`config.mk`:
```
export PLATFORM = ihp-sg13g2
export DESIGN_NAME = alu_op_sequencer_flat
export DESIGN_NICKNAME = d
export VERILOG_FILES = /design/src/rtl/alu_op_sequencer_if.sv /design/src/rtl/alu_op_sequencer.sv /design/src/flat_wrapper.sv
export SDC_FILE = /design/constraint.sdc
export NUM_CORES = 1
export LEC_CHECK = 0
export ABC_AREA = 1
export BUFFER_PORTS_ARGS = -buffer_cell sg13g2_buf_2
export CORE_MARGIN = 30
export CORE_UTILIZATION = 55
export DETAILED_ROUTE_END_ITERATION = 8
export PLACE_DENSITY = 0.81
export SLEW_MARGIN = 20
export SYNTH_ARGS = -nofsm -noshare
export SYNTH_HDL_FRONTEND = slang
export SYNTH_SLANG_ARGS = --single-unit
```
`constraint.sdc`:
```
create_clock -name clk -period 2.2 [get_ports clk]
set_input_delay 0.11 -clock clk [delete_from_list [all_inputs] [get_ports clk]]
set_output_delay 0.11 -clock clk [all_outputs]
set_load 0.01 [all_outputs]
```
`src/rtl/alu_op_sequencer_if.sv`:
```
// Command/flag bundle between the execute sequencer, the main FSM and the ALU control decoder.
// Pure wiring, so it adds no latency.
// No backpressure: start is level-sampled while idle, and the decoder response is sampled after a fixed settle time.
interface alu_op_sequencer_if #(
  parameter int OP_W = 4
);
  logic            start;
  logic [5:0]      opcode;
  logic [5:0]      funct;
  logic            zero;
  logic            lt;
  logic            gt;
  logic            uc_control;
  logic [1:0]      uc_op;
  logic [OP_W-1:0] alu_op;
  logic            alu_op_valid;
  logic            busy;
  logic            done;
  logic            branch_taken;
  logic            illegal;
  logic            protocol_err;

  // Main FSM / datapath side: drives the instruction and the flags, and observes the results.
  modport master (
    output start, opcode, funct, zero, lt, gt, uc_control, uc_op,
    input  alu_op, alu_op_valid, busy, done, branch_taken, illegal, protocol_err
  );

  // Sequencer side.
  modport slave (
    input  start, opcode, funct, zero, lt, gt, uc_control, uc_op,
    output alu_op, alu_op_valid, busy, done, branch_taken, illegal, protocol_err
  );
endinterface

```
`src/rtl/alu_op_sequencer.sv`:
```
// Turns the latched opcode/funct into one or two ALUOp command cycles, then resolves the branch from the decoder response.
// Latency: done arrives 2+SETTLE_CYCLES cycles after the start cycle for single-issue ops, or 3+SETTLE_CYCLES for two-issue ops.
// No backpressure: start is ignored while busy, and a new start is accepted in the DONE cycle.
module alu_op_sequencer #(
  parameter int OP_W          = 4,
  parameter int SETTLE_CYCLES = 1
) (
  input logic               clk,
  input logic               reset,
  alu_op_sequencer_if.slave bus
);

  localparam logic [OP_W-1:0] OP_NOP  = OP_W'(4'h0);
  localparam logic [OP_W-1:0] OP_ADD  = OP_W'(4'h1);
  localparam logic [OP_W-1:0] OP_SUB  = OP_W'(4'h2);
  localparam logic [OP_W-1:0] OP_AND  = OP_W'(4'h3);
  localparam logic [OP_W-1:0] OP_SL1  = OP_W'(4'h5);
  localparam logic [OP_W-1:0] OP_SL2  = OP_W'(4'h6);
  localparam logic [OP_W-1:0] OP_SR   = OP_W'(4'h7);
  localparam logic [OP_W-1:0] OP_SRA1 = OP_W'(4'h8);
  localparam logic [OP_W-1:0] OP_SRA2 = OP_W'(4'h9);
  localparam logic [OP_W-1:0] OP_SLTI = OP_W'(4'hA);
  localparam logic [OP_W-1:0] OP_BEQ  = OP_W'(4'hB);
  localparam logic [OP_W-1:0] OP_BNE  = OP_W'(4'hC);
  localparam logic [OP_W-1:0] OP_BLE  = OP_W'(4'hD);
  localparam logic [OP_W-1:0] OP_BGT  = OP_W'(4'hE);
  localparam logic [OP_W-1:0] OP_LUI  = OP_W'(4'hF);

  // The counter holds the remaining SETTLE cycles minus one, so a value of 0 means this is the last one.
  localparam logic [2:0] SETTLE_LOAD = 3'(SETTLE_CYCLES - 1);

  typedef enum logic [2:0] {
    S_IDLE   = 3'd0,
    S_ISSUE1 = 3'd1,
    S_ISSUE2 = 3'd2,
    S_SETTLE = 3'd3,
    S_DONE   = 3'd4
  } state_t;

  state_t     state_q, state_d;
  logic [2:0] cnt_q, cnt_d;
  logic [5:0] opcode_q, opcode_d;
  logic [5:0] funct_q, funct_d;
  logic       taken_q, taken_d;
  logic       illegal_q, illegal_d;
  logic       perr_q, perr_d;

  logic [OP_W-1:0] cmd1, cmd2;
  logic            two_step;
  logic            dec_illegal;
  logic            is_branch;
  logic [1:0]      exp_uc_op;
  logic            br_cond;
  logic            resp_err;

  // Decode the latched instruction into its command steps.
  always_comb begin
    cmd1        = OP_NOP;
    cmd2        = OP_NOP;
    two_step    = 1'b0;
    dec_illegal = 1'b0;
    case (opcode_q)
      6'h00: begin
        case (funct_q)
          6'h20: cmd1 = OP_ADD;
          6'h22: cmd1 = OP_SUB;
          6'h24: cmd1 = OP_AND;
          6'h00, 6'h04: begin
            cmd1     = OP_SL1;
            cmd2     = OP_SL2;
            two_step = 1'b1;
          end
          6'h02: cmd1 = OP_SR;
          6'h03, 6'h07: begin
            cmd1     = OP_SRA1;
            cmd2     = OP_SRA2;
            two_step = 1'b1;
          end
          default: dec_illegal = 1'b1;
        endcase
      end
      6'h08, 6'h09, 6'h23, 6'h2B: cmd1 = OP_ADD;
      6'h0A:   cmd1 = OP_SLTI;
      6'h0F:   cmd1 = OP_LUI;
      6'h04:   cmd1 = OP_BEQ;
      6'h05:   cmd1 = OP_BNE;
      6'h06:   cmd1 = OP_BLE;
      6'h07:   cmd1 = OP_BGT;
      default: dec_illegal = 1'b1;
    endcase
    // The branch opcodes 0x04..0x07 map directly onto uc_op 00..11.
    is_branch = (opcode_q[5:2] == 4'b0001);
    exp_uc_op = opcode_q[1:0];
  end

  // Resolve the branch from the decoder-returned kind, and check the decoder answer against what was issued.
  always_comb begin
    case (bus.uc_op)
      2'b00:   br_cond = bus.zero;
      2'b01:   br_cond = ~bus.zero;
      2'b10:   br_cond = bus.zero | bus.lt;
      default: br_cond = bus.gt;
    endcase
    if (is_branch) begin
      resp_err = ~bus.uc_control | (bus.uc_op != exp_uc_op);
    end else begin
      resp_err = bus.uc_control;
    end
  end

  // Compute the next state, the settle countdown, the instruction latch and the results registered into DONE.
  always_comb begin
    state_d   = state_q;
    cnt_d     = cnt_q;
    opcode_d  = opcode_q;
    funct_d   = funct_q;
    taken_d   = 1'b0;
    illegal_d = 1'b0;
    perr_d    = 1'b0;
    case (state_q)
      S_IDLE, S_DONE: begin
        if (bus.start) begin
          opcode_d = bus.opcode;
          funct_d  = bus.funct;
          state_d  = S_ISSUE1;
        end else begin
          state_d = S_IDLE;
        end
      end
      S_ISSUE1: begin
        if (two_step) begin
          state_d = S_ISSUE2;
        end else begin
          state_d = S_SETTLE;
          cnt_d   = SETTLE_LOAD;
        end
      end
      S_ISSUE2: begin
        state_d = S_SETTLE;
        cnt_d   = SETTLE_LOAD;
      end
      S_SETTLE: begin
        if (cnt_q == 3'd0) begin
          state_d   = S_DONE;
          illegal_d = dec_illegal;
          perr_d    = resp_err;
          taken_d   = is_branch & ~resp_err & br_cond;
        end else begin
          cnt_d = cnt_q - 3'd1;
        end
      end
      default: state_d = S_IDLE;
    endcase
  end

  // State, counter, instruction latch and result registers; a synchronous reset clears all of them.
  always_ff @(posedge clk) begin
    if (reset) begin
      state_q   <= S_IDLE;
      cnt_q     <= 3'd0;
      opcode_q  <= 6'd0;
      funct_q   <= 6'd0;
      taken_q   <= 1'b0;
      illegal_q <= 1'b0;
      perr_q    <= 1'b0;
    end else begin
      state_q   <= state_d;
      cnt_q     <= cnt_d;
      opcode_q  <= opcode_d;
      funct_q   <= funct_d;
      taken_q   <= taken_d;
      illegal_q <= illegal_d;
      perr_q    <= perr_d;
    end
  end

  // Drive the command bus and the status flags from the current state.
  always_comb begin
    bus.alu_op       = OP_NOP;
    bus.alu_op_valid = 1'b0;
    if (state_q == S_ISSUE1) begin
      bus.alu_op       = cmd1;
      bus.alu_op_valid = 1'b1;
    end else if (state_q == S_ISSUE2) begin
      bus.alu_op       = cmd2;
      bus.alu_op_valid = 1'b1;
    end
    bus.busy         = (state_q == S_ISSUE1) || (state_q == S_ISSUE2) || (state_q == S_SETTLE);
    bus.done         = (state_q == S_DONE);
    bus.branch_taken = (state_q == S_DONE) & taken_q;
    bus.illegal      = (state_q == S_DONE) & illegal_q;
    bus.protocol_err = (state_q == S_DONE) & perr_q;
  end

endmodule
```
`src/flat_wrapper.sv`:
```
// flat-port wrapper written by rule: the top's interface ports become plain ports
module alu_op_sequencer_flat 
#(
  parameter int OP_W          = 4,
  parameter int SETTLE_CYCLES = 1
)
  (clk, reset, bus_start, bus_opcode, bus_funct, bus_zero, bus_lt, bus_gt, bus_uc_control, bus_uc_op, bus_alu_op, bus_alu_op_valid, bus_busy, bus_done, bus_branch_taken, bus_illegal, bus_protocol_err);
  alu_op_sequencer_if #(.OP_W(OP_W)) bus_i ();
  input logic clk;
  input logic reset;
  input wire logic [$bits(bus_i.start)-1:0] bus_start;
  input wire logic [$bits(bus_i.opcode)-1:0] bus_opcode;
  input wire logic [$bits(bus_i.funct)-1:0] bus_funct;
  input wire logic [$bits(bus_i.zero)-1:0] bus_zero;
  input wire logic [$bits(bus_i.lt)-1:0] bus_lt;
  input wire logic [$bits(bus_i.gt)-1:0] bus_gt;
  input wire logic [$bits(bus_i.uc_control)-1:0] bus_uc_control;
  input wire logic [$bits(bus_i.uc_op)-1:0] bus_uc_op;
  output wire logic [$bits(bus_i.alu_op)-1:0] bus_alu_op;
  output wire logic [$bits(bus_i.alu_op_valid)-1:0] bus_alu_op_valid;
  output wire logic [$bits(bus_i.busy)-1:0] bus_busy;
  output wire logic [$bits(bus_i.done)-1:0] bus_done;
  output wire logic [$bits(bus_i.branch_taken)-1:0] bus_branch_taken;
  output wire logic [$bits(bus_i.illegal)-1:0] bus_illegal;
  output wire logic [$bits(bus_i.protocol_err)-1:0] bus_protocol_err;
  assign bus_i.start = bus_start;
  assign bus_i.opcode = bus_opcode;
  assign bus_i.funct = bus_funct;
  assign bus_i.zero = bus_zero;
  assign bus_i.lt = bus_lt;
  assign bus_i.gt = bus_gt;
  assign bus_i.uc_control = bus_uc_control;
  assign bus_i.uc_op = bus_uc_op;
  assign bus_alu_op = bus_i.alu_op;
  assign bus_alu_op_valid = bus_i.alu_op_valid;
  assign bus_busy = bus_i.busy;
  assign bus_done = bus_i.done;
  assign bus_branch_taken = bus_i.branch_taken;
  assign bus_illegal = bus_i.illegal;
  assign bus_protocol_err = bus_i.protocol_err;
  alu_op_sequencer #(.OP_W(OP_W), .SETTLE_CYCLES(SETTLE_CYCLES)) u_core (.clk(clk), .reset(reset), .bus(bus_i));
endmodule
```
==> impl_summary.log, run 1 <==
INFO  metric run_status = finished, final reports clean
INFO  metric drt_first_pass_iters = 4
INFO  metric post-dp-hpwl = 3987 um
INFO  metric syn_to_final_growth = 21.14%
INFO  metric num_tap_cells = 0
INFO  metric cp_max_fo = 6
INFO  metric area_of_the_placeable_core = 0.004133 mm2
INFO  metric std_cell_rows = 17
INFO  metric cts.htree.levels = 2
INFO  metric drive_gt1_share = 19.66%
INFO  metric place_congestion = 0.4954
INFO  metric rsz0062_at_grt = false
INFO  metric critical_path.cell_chain = nor3_1 -> and2_1 -> nor2b_1 -> nor2_1 -> nand2_1 -> nand2_1 -> nand2_1 -> buf_2
INFO  metric timing.critical_path.slowest_stage_cell = sg13g2_dfrbpq_1
INFO  metric cts_root_buffer = sg13g2_buf_2
INFO  metric post_cts_resized = 0
INFO  metric cts-hold-fix-buffers = 0
INFO  metric antenna_violating_nets_left = 0
INFO  metric clk_pin_slew_worst_paths = approximately 0.06 ns
INFO  metric top_level_ports = 31
INFO  metric grt_antenna_before_repair = 0
INFO  metric max_slew.worst_pin.slew = 0.2860 ns
INFO  metric synth.ff_latch_count = 21
INFO  metric floorplan.initialDensity = 56.28%
INFO  metric final.period_utilization = around three fifths
INFO  metric dominantRegCellSynth = sg13g2_dfrbpq_1
INFO  metric fmax = ~750 MHz
INFO  metric cts-root-to-sink-buffers = 2
INFO  metric leakage = about 92 nW
INFO  metric post_layout_nonfiller_instances = between 200 and 250
INFO  metric ir_worst_vdd = 3.783 mV
INFO  metric hp-class = input pin to flop
INFO  metric syn_area_per_cell = 13.37 um2
INFO  metric clk_latency = 0.20 ns
INFO  metric viasPerCell = 5.218
INFO  metric worst-setup-path-type = flop to primary output
INFO  metric yosys-top-cells-area = sg13g2_dfrbpq_1 (44%), sg13g2_o21ai_1 (8.2%), sg13g2_nand2_1 (7.8%), sg13g2_a21oi_1 (7.4%), sg13g2_inv_1 (6.1%)
INFO  metric grt_overflow = 0
INFO  metric aggregate_negative_setup_slack = 0 ns
INFO  metric cts_buffers = 5
INFO  metric pins_over_their_fanout_limit = 0
INFO  metric wl = 4763 um
INFO  metric hold_viol_final = 0
INFO  metric tritoncts = built
INFO  metric via_count = 1221
INFO  metric detail_route.drc_violations = 0
INFO  metric timing.critical_path.to_type = primary output
INFO  metric max_stage_delay = 0.23 ns
INFO  metric hold-worst-slack = 0.04192 ns
INFO  metric grt_start_max_net_pins = 9
INFO  metric clock-skew-final = 0.01063 ns
INFO  metric timing.critical_path.required = 2.09 ns
INFO  metric detail_route.iter0.violations = 109
INFO  metric cp.arrival = 1.23 ns
INFO  metric synthDominantAreaCellType = sg13g2_dfrbpq_1
INFO  metric place.port_buffers = 30
INFO  metric post_synth_instance_area = 0.002326 mm2
INFO  metric die-width = between 100 and 150 um
INFO  metric yosys_warnings = 1
INFO  metric path_common_cell = sg13g2_nand2_1
INFO  metric routed_wire_length_per_instance = about 20 um
INFO  metric cts_setup_buffers = 0
INFO  metric number_of_distinct_library_cells_after_synthesis = 26
INFO  metric clkSinkCount = 21
INFO  metric netlist_instances = 174
INFO  metric via_count_of_the_first_global_routing_pass = 1200
INFO  metric max_cap_violations = 0
INFO  metric layout_min_cycle_time = about 1.3 ns
INFO  metric die_y = 125.0 um
INFO  metric synth_seq_area_share = 44.23%
INFO  metric grtUsageTotal = 4.301%
INFO  metric n_antenna_cell = 0
INFO  metric synth.top_cell.area_share = 44.23%
INFO  metric worst_slew_margin_rel = about nine tenths
INFO  metric setup_viol = 0
INFO  metric placedCellCount = around 230
INFO  metric cp-start-kind = flop
INFO  metric dieArea = about 0.016 mm2
INFO  metric num-nets-final = 254
INFO  metric grt_first_pass_wirelength = 7416 um
INFO  metric final_max_slew_viol_count = 0
INFO  metric power_density = 376.7 mW/mm2
cell families (layout without fill, tap and decap cells):
family | after synthesis | in the layout | synth area share (%)
AOI/OAI and AO/OA | 41 | 41 | 16.22
xor gates and xnor gates | 2 | 2 | 1.248
other | 1 | 21 | 0.3120
and+or+nand+nor | 80 | 80 | 30.89
buffers and inverters | 29 | 69 | 7.098
DFF | 21 | 21 | 44.23
final cells by class:
cell class / instances / area (um2)
inverter: 26 / 141.5
fill: 222 / 1315
tie: 21 / 152.4
clock buffer: 5 / 45.36
clock inverter: 3 / 16.33
sequential: 21 / 1029
multi-input combinational: 123 / 1125
timing repair buffer: 35 / 308.4
final timing paths:
check / endpoint / startpoint / cells after the start / slack, ns
setup / recovery: bus_alu_op[0] / u_core.opcode_q[0] / 8 / 0.86
hold reg to reg: u_core.cnt_q[2] / u_core.cnt_q[2] / 2 / 0.31
hold / removal: u_core.state_q[0] / reset / 2 / 0.04
setup reg to reg: u_core.opcode_q[1] / u_core.state_q[1] / 6 / 1.01
synthesized netlist by cell type, types with 2 or more instances:
cell type and number:
sg13g2_nor2b_2 3, sg13g2_nand2_2 3, sg13g2_nand3b_1 2, sg13g2_nand3_1 8
sg13g2_nand2_1 25, sg13g2_nand2b_1 3, sg13g2_buf_1 2, sg13g2_nor3_2 3
sg13g2_inv_1 26, sg13g2_nor2_1 13, sg13g2_a21oi_1 19, sg13g2_nor2b_1 4
sg13g2_dfrbpq_1 21, sg13g2_and2_1 2, sg13g2_nor3_1 7, sg13g2_o21ai_1 21
sg13g2_nand4_1 3
per-layer routing:
layer	wire [um]	global-route usage, %
Metal5	0	0
Metal4	157	0
Metal3	1831	6.100
Metal2	2774	11.78
registers in the layout (all words and copies together) (netlist names):
register,count
u_core.funct_q,6
u_core.opcode_q,6
u_core.cnt_q,3
u_core.state_q,3
u_core.illegal_q,1
u_core.perr_q,1
u_core.taken_q,1
power by group:
group          total [mW]  internal [mW]  switching, mW
sequential          0.626          0.594         0.0326
clock               0.132         0.0495         0.0828
combinational       0.303          0.124          0.178
per-stage QoR:
stage          total power, mW  setup slack, ns  util (%)  area [um2]
6_report                 1.061           0.8597     68.17        2818
5_1_grt                  1.118           0.7019     68.17        2818
4_1_cts                  1.066           0.8530     68.17        2818
3_5_place_dp            0.9339            1.039     66.68        2756
3_3_place_gp            0.9193            1.121     66.68        2756
2_1_floorplan           0.8468            1.289         -        2471
worst max-delay path, delay by kind of cell (launching register included):
| family | cells | cell delay, ns |
|---|---|---|
| buffers and inverters | 1 | 0.10 |
| DFF | 1 | 0.23 |
| and+or+nand+nor | 7 | 0.71 |
placed cells by master (no fill, tap or decap):
cell,n
sg13g2_buf_2,35
sg13g2_inv_1,29
sg13g2_nand2_1,25
sg13g2_o21ai_1,21
sg13g2_dfrbpq_1,21
sg13g2_tiehi,21
sg13g2_a21oi_1,19
sg13g2_nor2_1,13
sg13g2_nand3_1,8
sg13g2_nor3_1,7
sg13g2_buf_1,5
sg13g2_nor2b_1,4
sg13g2_nor3_2,3
sg13g2_nand4_1,3
sg13g2_nor2b_2,3
sg13g2_nand2b_1,3
sg13g2_nand2_2,3
sg13g2_and2_1,2
sg13g2_nand3b_1,2
sg13g2_or2_1,1
sg13g2_nor4_1,1
sg13g2_xor2_1,1
sg13g2_xnor2_1,1
sg13g2_a21oi_2,1
sg13g2_and3_1,1
sg13g2_nand2b_2,1
(Power assumes the default switching activity.)
==> run 2: changes to the inputs <==
Settings changed: CORE_UTILIZATION 55 to 49, PLACE_DENSITY 0.81 to 0.77.
Clock period 2.2 ns to 1.2 ns, I/O delays scaled along.
==> run 2 against run 1 <==
Total power is 89% higher. Count of clock-buffer cells in the layout did not move. Clock power grew 85%. Clock skew decreased by 0.0071 ns. Non-clock buffer count up 14. Design area is 6.1% higher. Core utilization down 4.2 points. Flip-flop and latch count stayed put. Via count up 1.7%. Combinational power up 98%. Worst setup slack got worse by 0.83 ns. Worst hold slack improved by 0.021 ns. Critical path type unchanged. Largest cell class unchanged. Highest routed layer unchanged.
==> impl_summary.log, run 2 (synthesis results as in run 1) <==
INFO  metric via_count = 1242 (+1.7%)
INFO  metric total_power = 2.005 mW (+89%)
INFO  metric timing.critical_path.to_type = primary output
INFO  metric setup_viol = 0 (unchanged)
INFO  metric cp-start-kind = flop
INFO  metric area_of_the_placeable_core = 0.004670 mm2 (+13%)
INFO  metric cts_buffers = 5 (unchanged)
INFO  metric cts_root_buffer = sg13g2_buf_2
INFO  metric hold-worst-slack = 0.06244 ns (+0.02052 ns)
INFO  metric grtUsageTotal = 4.073% (-0.23 points)
INFO  metric power.share.switching = 27.67% (about the same)
INFO  metric cts.htree.levels = 2 (unchanged)
INFO  metric power_frac_clock = 12.2% (-0.3 points)
INFO  metric hold_viol_final = 0 (unchanged)
INFO  metric final.period_utilization = a little over nine tenths
INFO  metric layout.cells.most_common = sg13g2_buf_2
INFO  metric rsz0062_at_grt = true
INFO  metric routed_wire_length_per_instance = 19.04 um (-6.5%)
INFO  metric clk_pin_slew_worst_paths = 0.06 ns (about the same)
INFO  metric top_level_ports = 31 (unchanged)
INFO  metric viasPerCell = 5.008 (-4.0%)
INFO  metric max_stage_delay = 0.21 ns (-0.02 ns)
INFO  metric placedCellCount = 229 (+1.3%)
INFO  metric layout_min_cycle_time = between 1 and 1.5 ns
INFO  metric leakage = 114.0 nW (+24%)
INFO  metric detail_route.drc_violations = 0 (unchanged)
INFO  metric hp-class = input pin to flop
INFO  metric power.net_switching = 0.5548 mW (+89%)
INFO  metric drive_gt1_share = 24.19% (+4.5 points)
INFO  metric tritoncts = built
INFO  metric n_antenna_cell = 0 (unchanged)
INFO  metric std_cell_rows = 18 (+1)
INFO  metric cp_max_fo = 5 (-1)
INFO  metric die_y = 128.9 um (+3.1%)
INFO  metric post_layout_nonfiller_instances = 248 (+6.0%)
INFO  metric dieArea = 0.01662 mm2 (+6.3%)
INFO  metric grt_overflow = 0 (unchanged)
INFO  metric power.share.combinational = 29.9% (+1.4 points)
INFO  metric ir_worst_vdd = 6.464 mV (+71%)
INFO  metric timing.critical_path.slowest_stage_cell = sg13g2_dfrbpq_2
INFO  metric wl = 4722 um (-0.86%)
INFO  metric grt_antenna_before_repair = 0 (unchanged)
INFO  metric final_core_util = 63.99% (-4.2 points)
INFO  metric top_regs = u_core.funct_q x6, u_core.opcode_q x6
INFO  metric max_cap_violations = 0 (unchanged)
INFO  metric detail_route.iter0.violations = 55 (-50%)
INFO  metric worst-setup-path-type = flop to primary output
INFO  metric clock-skew-final = 0.003525 ns (-0.007107 ns)
INFO  metric clk_latency = 0.20 ns (about the same)
INFO  metric die-width = 128.9 um (+3.1%)
INFO  metric n_fill_cell = 274 (+23%)
INFO  metric clkSinkCount = 21 (unchanged)
INFO  metric fmax = 853.1 MHz
INFO  metric drt_first_pass_iters = 4 (unchanged)
INFO  metric syn_to_final_growth = 28.47%
INFO  metric floorplan.initialDensity = 49.81% (-6.5 points)
INFO  metric place_congestion = 0.5100 (+2.9%)
INFO  metric place.port_buffers = 30 (unchanged)
INFO  metric most-common-layout-cells = sg13g2_buf_2 (36), sg13g2_inv_1 (28), sg13g2_nand2_1 (23)
INFO  metric critical_path.cell_chain = inv_4 -> nor3_2 -> buf_2 -> nand2_2 -> buf_1 -> o21ai_1 -> o21ai_1 -> nand2_1 -> buf_2
INFO  metric run_status = finished, final reports clean
INFO  metric grt_start_max_net_pins = 9 (unchanged)
INFO  metric cp.arrival = 1.11 ns (-0.12 ns)
INFO  metric power_density = 671.0 mW/mm2 (+78%)
INFO  metric post-dp-hpwl = 3884 um (-2.6%)
INFO  metric num_tap_cells = 0 (unchanged)
INFO  metric worst_slew_margin_rel = 91.28% (+2.7 points)
INFO  metric num-nets-final = 268 (+5.5%)
INFO  metric timing.critical_path.required = 1.14 ns (-0.95 ns)
INFO  metric pwr-share-seq = 57.9% (-1.1 points)
INFO  metric via_count_of_the_first_global_routing_pass = 1246 (+3.8%)
INFO  metric final_max_slew_viol_count = 0 (unchanged)
INFO  metric max_slew.worst_pin.slew = 0.2186 ns (-0.06748 ns)
INFO  metric pins_over_their_fanout_limit = 0 (unchanged)
INFO  metric antenna_violating_nets_left = 0 (unchanged)
INFO  metric grt_first_pass_wirelength = 7308 um (-1.5%)
INFO  metric internal_power = 1.450 mW (+89%)
INFO  metric cts-root-to-sink-buffers = 2 (unchanged)
==> run 2: changes by cell type in the layout (fill, tap and decap cells not counted), moves of 2 or more <==
cell and change:
sg13g2_buf_1 +12, sg13g2_dfrbpq_1 -4, sg13g2_dfrbpq_2 +4, sg13g2_nand2_1 -2, sg13g2_nand2_2 +2, sg13g2_nor3_1 -3, sg13g2_nor3_2 +3
==> run 2: layer usage <==
| layer | wire length (um) | track usage, % | part of all wire, % |
|---|---|---|---|
| Metal4 | 80 | 0.1430 | 1.7 |
| Metal3 | 1971 | 6.109 | 42 |
| Metal5 | 0 | 0 | 0 |
| Metal2 | 2670 | 10.58 | 57 |
==> run 2: what timing repair did <==
item,4_1_cts,5_1_grt
hold buffers,1,0
pin swaps,1,8
gates resized for setup,5,9
setup buffers,1,9
endpoints found under the setup margin,3,4
endpoints found under the hold margin,1,0
==> run 2: per-stage QoR <==
stage                     setup slack [ns]  instance area (um2)  setup TNS [ns]
after floorplan                     0.2886                 2471               0
after global placement              0.1783                 2778               0
after detailed placement            0.1611                 2778               0
after CTS                         0.001075                 2892               0
after global routing              -0.08674                 2988         -0.2044
final                              0.02784                 2988               0
==> run 2: cell type report <==
type / count / area, um2 / share of cell area, %
Clock buffer: 5 / 45.36 / 1.518
Clock inverter: 3 / 16.33 / 0.5464
Timing Repair Buffer: 49 / 420.9 / 14.09
Multi-Input combinational cell: 123 / 1170 / 39.16
Inverter: 26 / 147.0 / 4.918
Tie cell: 21 / 152.4 / 5.100
Sequential cell: 21 / 1036 / 34.67
==> run 2: critical path: cells and delay by family (launching register included) <==
| family | cells | cell delay (ns) |
|---|---|---|
| buf+inv | 4 | 0.32 |
| compound gates | 2 | 0.18 |
| flops | 1 | 0.21 |
| simple gates | 3 | 0.21 |
==> run 2: final timing paths <==
kind / to / slack [ns] / start / depth (start not counted)
max: bus_alu_op[2] / 0.03 / u_core.opcode_q[2] / 9
min: u_core.opcode_q[2] / 0.06 / bus_opcode[2] / 3
max reg2reg: u_core.cnt_q[1] / 0.14 / u_core.state_q[2] / 7
min reg2reg: u_core.cnt_q[2] / 0.31 / u_core.cnt_q[2] / 2
==> run 2: power groups by stage <==
stage / registers [mW] / clock network (mW) / logic [mW]
2_1_floorplan: 1.15 / 0 / 0.402
4_1_cts: 1.15 / 0.248 / 0.566
6_report: 1.16 / 0.244 / 0.600
5_1_grt: 1.17 / 0.271 / 0.673
3_3_place_gp: 1.16 / 0 / 0.552
3_5_place_dp: 1.16 / 0 / 0.554
==> run 3: changes to the inputs <==
Settings changed: BUFFER_PORTS_ARGS -buffer_cell sg13g2_buf_2 to unset, CORE_UTILIZATION 49 to 55, DONT_BUFFER_PORTS set to 1, PLACE_DENSITY 0.77 to 0.76.
==> run 3 against run 2 <==
Sequential share of layout area increased by 0.64 points. Flip-flop and latch count did not move. Die area decreased by 5.9%. Clock power barely moved. Critical endpoint is now bus_alu_op[0]. Largest power group unchanged.
==> impl_summary.log, run 3 (synthesis results as in run 1) <==
INFO  metric clkSinkCount = 21 (unchanged)
INFO  metric grt_overflow = 0 (unchanged)
INFO  metric clock-skew-final = 0.007986 ns (+0.004462 ns)
INFO  metric worst_slew_margin_rel = 89.10% (-2.2 points)
INFO  metric dieArea = 0.01563 mm2 (-5.9%)
INFO  metric detail_route.drc_violations = 0 (unchanged)
INFO  metric worst-r2r-cell-count = 7 (unchanged)
INFO  metric cp.arrival = 1.12 ns (about the same)
INFO  metric grtUsageTotal = 4.019% (-0.054 points)
INFO  metric die-width = 125.0 um (-3.0%)
INFO  metric n_fill_cell = 206 (-25%)
INFO  metric grt_antenna_before_repair = 0 (unchanged)
INFO  metric drive_gt1_share = 14.29% (-9.9 points)
INFO  metric via_count = 1320 (+6.3%)
INFO  metric n_antenna_cell = 0 (unchanged)
INFO  metric num_tap_cells = 0 (unchanged)
INFO  metric cp_max_fo = 5 (unchanged)
INFO  metric hp-class = input pin to flop
INFO  metric holdPathStages = 2 (-1)
INFO  metric timing.critical_path.required = 1.14 ns (about the same)
INFO  metric cts_root_buffer = sg13g2_buf_2
INFO  metric leakage = 90.69 nW (-20%)
INFO  metric final_max_slew_viol_count = 0 (unchanged)
INFO  metric wl = 5140 um (+8.9%)
INFO  metric timing.critical_path.to_type = primary output
INFO  metric max_cap_violations = 0 (unchanged)
INFO  metric fmax = 851.0 MHz (-0.24%)
INFO  metric num-nets-final = 251 (-6.3%)
INFO  metric hold_viol_final = 0 (unchanged)
INFO  metric drt_first_pass_iters = 4 (unchanged)
INFO  metric final_core_util = 70.98% (+7.0 points)
INFO  metric antenna_violating_nets_left = 0 (unchanged)
INFO  metric run_status = finished, final reports clean
INFO  metric setup_viol = 0 (unchanged)
INFO  metric cts.htree.levels = 2 (unchanged)
INFO  metric top_regs = u_core.funct_q x6, u_core.opcode_q x6
INFO  metric pins_over_their_fanout_limit = 0 (unchanged)
INFO  metric worst-setup-path-type = flop to primary output
INFO  metric multi_input_comb_area = 0.001179 mm2 (+0.78%)
INFO  metric ir_worst_vdd = 10.82 mV (+67%)
INFO  metric std_cell_rows = 17 (-1)
INFO  metric cp-start-kind = flop
INFO  metric post-dp-hpwl = 3814 um (-1.8%)
INFO  metric tritoncts = built
INFO  metric clk_pin_slew_worst_paths = 0.07 ns (about the same)
INFO  metric syn_to_final_growth = 26.13%
INFO  metric most-common-layout-cells = sg13g2_inv_1 (28), sg13g2_o21ai_1 (21), sg13g2_tiehi (21)
INFO  metric max_slew.worst_pin.slew = 0.2733 ns (+0.05471 ns)
INFO  metric layout_min_cycle_time = 1.175 ns (+0.002878 ns)
INFO  metric cts_buffers = 5 (unchanged)
INFO  metric grt_first_pass_wirelength = 6868 um (-6.0%)
INFO  metric die_y = 125.0 um (-3.0%)
INFO  metric place.port_buffers = 0 (-100%)
INFO  metric aggregate_negative_setup_slack = 0 ns (unchanged)
INFO  metric floorplan.initialDensity = 56.28% (+6.5 points)
INFO  metric power_density = 686.4 mW/mm2 (+2.3%)
INFO  metric routed_wire_length_per_instance = 22.25 um (+17%)
INFO  metric via_count_of_the_first_global_routing_pass = 1099 (-12%)
INFO  metric cts-root-to-sink-buffers = 2 (unchanged)
INFO  metric final.period_utilization = 97.92% (+0.24 points)
INFO  metric area_of_the_placeable_core = 0.004133 mm2 (-11%)
INFO  metric reg2reg_slack = 0.11 ns (-0.03 ns)
INFO  metric layout.cells.most_common = sg13g2_inv_1
INFO  metric regArea = 0.001036 mm2 (unchanged)
INFO  metric top_level_ports = 31 (unchanged)
INFO  metric grt_start_max_net_pins = 9 (unchanged)
INFO  metric clk_latency = 0.20 ns (about the same)
INFO  metric viasPerCell = 5.714 (+14%)
INFO  metric place_congestion = 0.5136 (+0.71%)
INFO  metric detail_route.iter0.violations = 99 (+80%)
==> run 3: cell count changes in the layout (fill, tap and decap cells not counted), moves of 3 or more <==
cell and change:
sg13g2_nand2_1 -3, sg13g2_dlygate4sd3_1 +13, sg13g2_nand2_2 +3, sg13g2_buf_2 -30
==> run 3: cell type report <==
type | count | share of cell area (%)
clock buffer | 5 | 1.546
sequential | 21 | 35.31
timing repair buffer | 32 | 12.31
multi-input combinational | 123 | 40.20
clock inverter | 3 | 0.5566
inverter | 26 | 4.886
tie | 21 | 5.195
==> run 3: final timing paths <==
kind | from | endpoint
hold reg to reg | u_core.cnt_q[2] | u_core.cnt_q[2]
hold / removal | bus_uc_op[0] | u_core.taken_q
setup reg to reg | u_core.opcode_q[2] | u_core.taken_q
setup / recovery | u_core.opcode_q[2] | bus_alu_op[0]
==> run 3: timing repair <==
item,in CTS,in global routing
setup buffers,0,10
pin swaps,0,6
resized for setup,2,14
endpoints found under the hold margin,11,3
endpoints found under the setup margin,2,4
hold buffers,11,3
==> run 3: routing by layer <==
metal | global-route usage [%] | up-vias | wire [um]
Metal3 | 6.440 | 65 | 2075
Metal4 | 0 | 0 | 409
Metal1 | - | 676 | -
Metal2 | 10.04 | 579 | 2655
Metal5 | 0 | - | 0
==> run 3: report_power, final <==
| part | switching [mW] | internal [mW] | total, mW |
|---|---|---|---|
| logic | 0.352 | 0.255 | 0.607 |
| clock network | 0.155 | 0.0908 | 0.246 |
| registers | 0.0671 | 1.09 | 1.16 |
| total | 0.574 | 1.44 | 2.01 |
==> run 3: worst max-delay path: stages, from the launching register on <==
cell and delay [ns]:
sg13g2_dfrbpq_2 0.21, sg13g2_inv_2 0.04, sg13g2_nor3_2 0.10, sg13g2_buf_2 0.11, sg13g2_nand2_2 0.08, sg13g2_o21ai_1 0.12, sg13g2_nor2_1 0.08, sg13g2_nand2_1 0.05
sg13g2_nand2_1 0.06, sg13g2_nand2_2 0.07
==> run 3: per-stage QoR <==
step           hold slack (ns)  setup WS (ns)  cell area (um2)  instances  power (mW)
4_1_cts              0.0001720        0.01981             2756        218       1.936
3_3_place_gp            0.1278         0.1958             2506        199       1.652
3_5_place_dp            0.1262         0.1831             2506        199       1.672
6_report               0.03218        0.02496             2934        231       2.014
2_1_floorplan           0.1127         0.2886             2471        194       1.553
5_1_grt                0.01964       -0.06934             2934        231       2.113
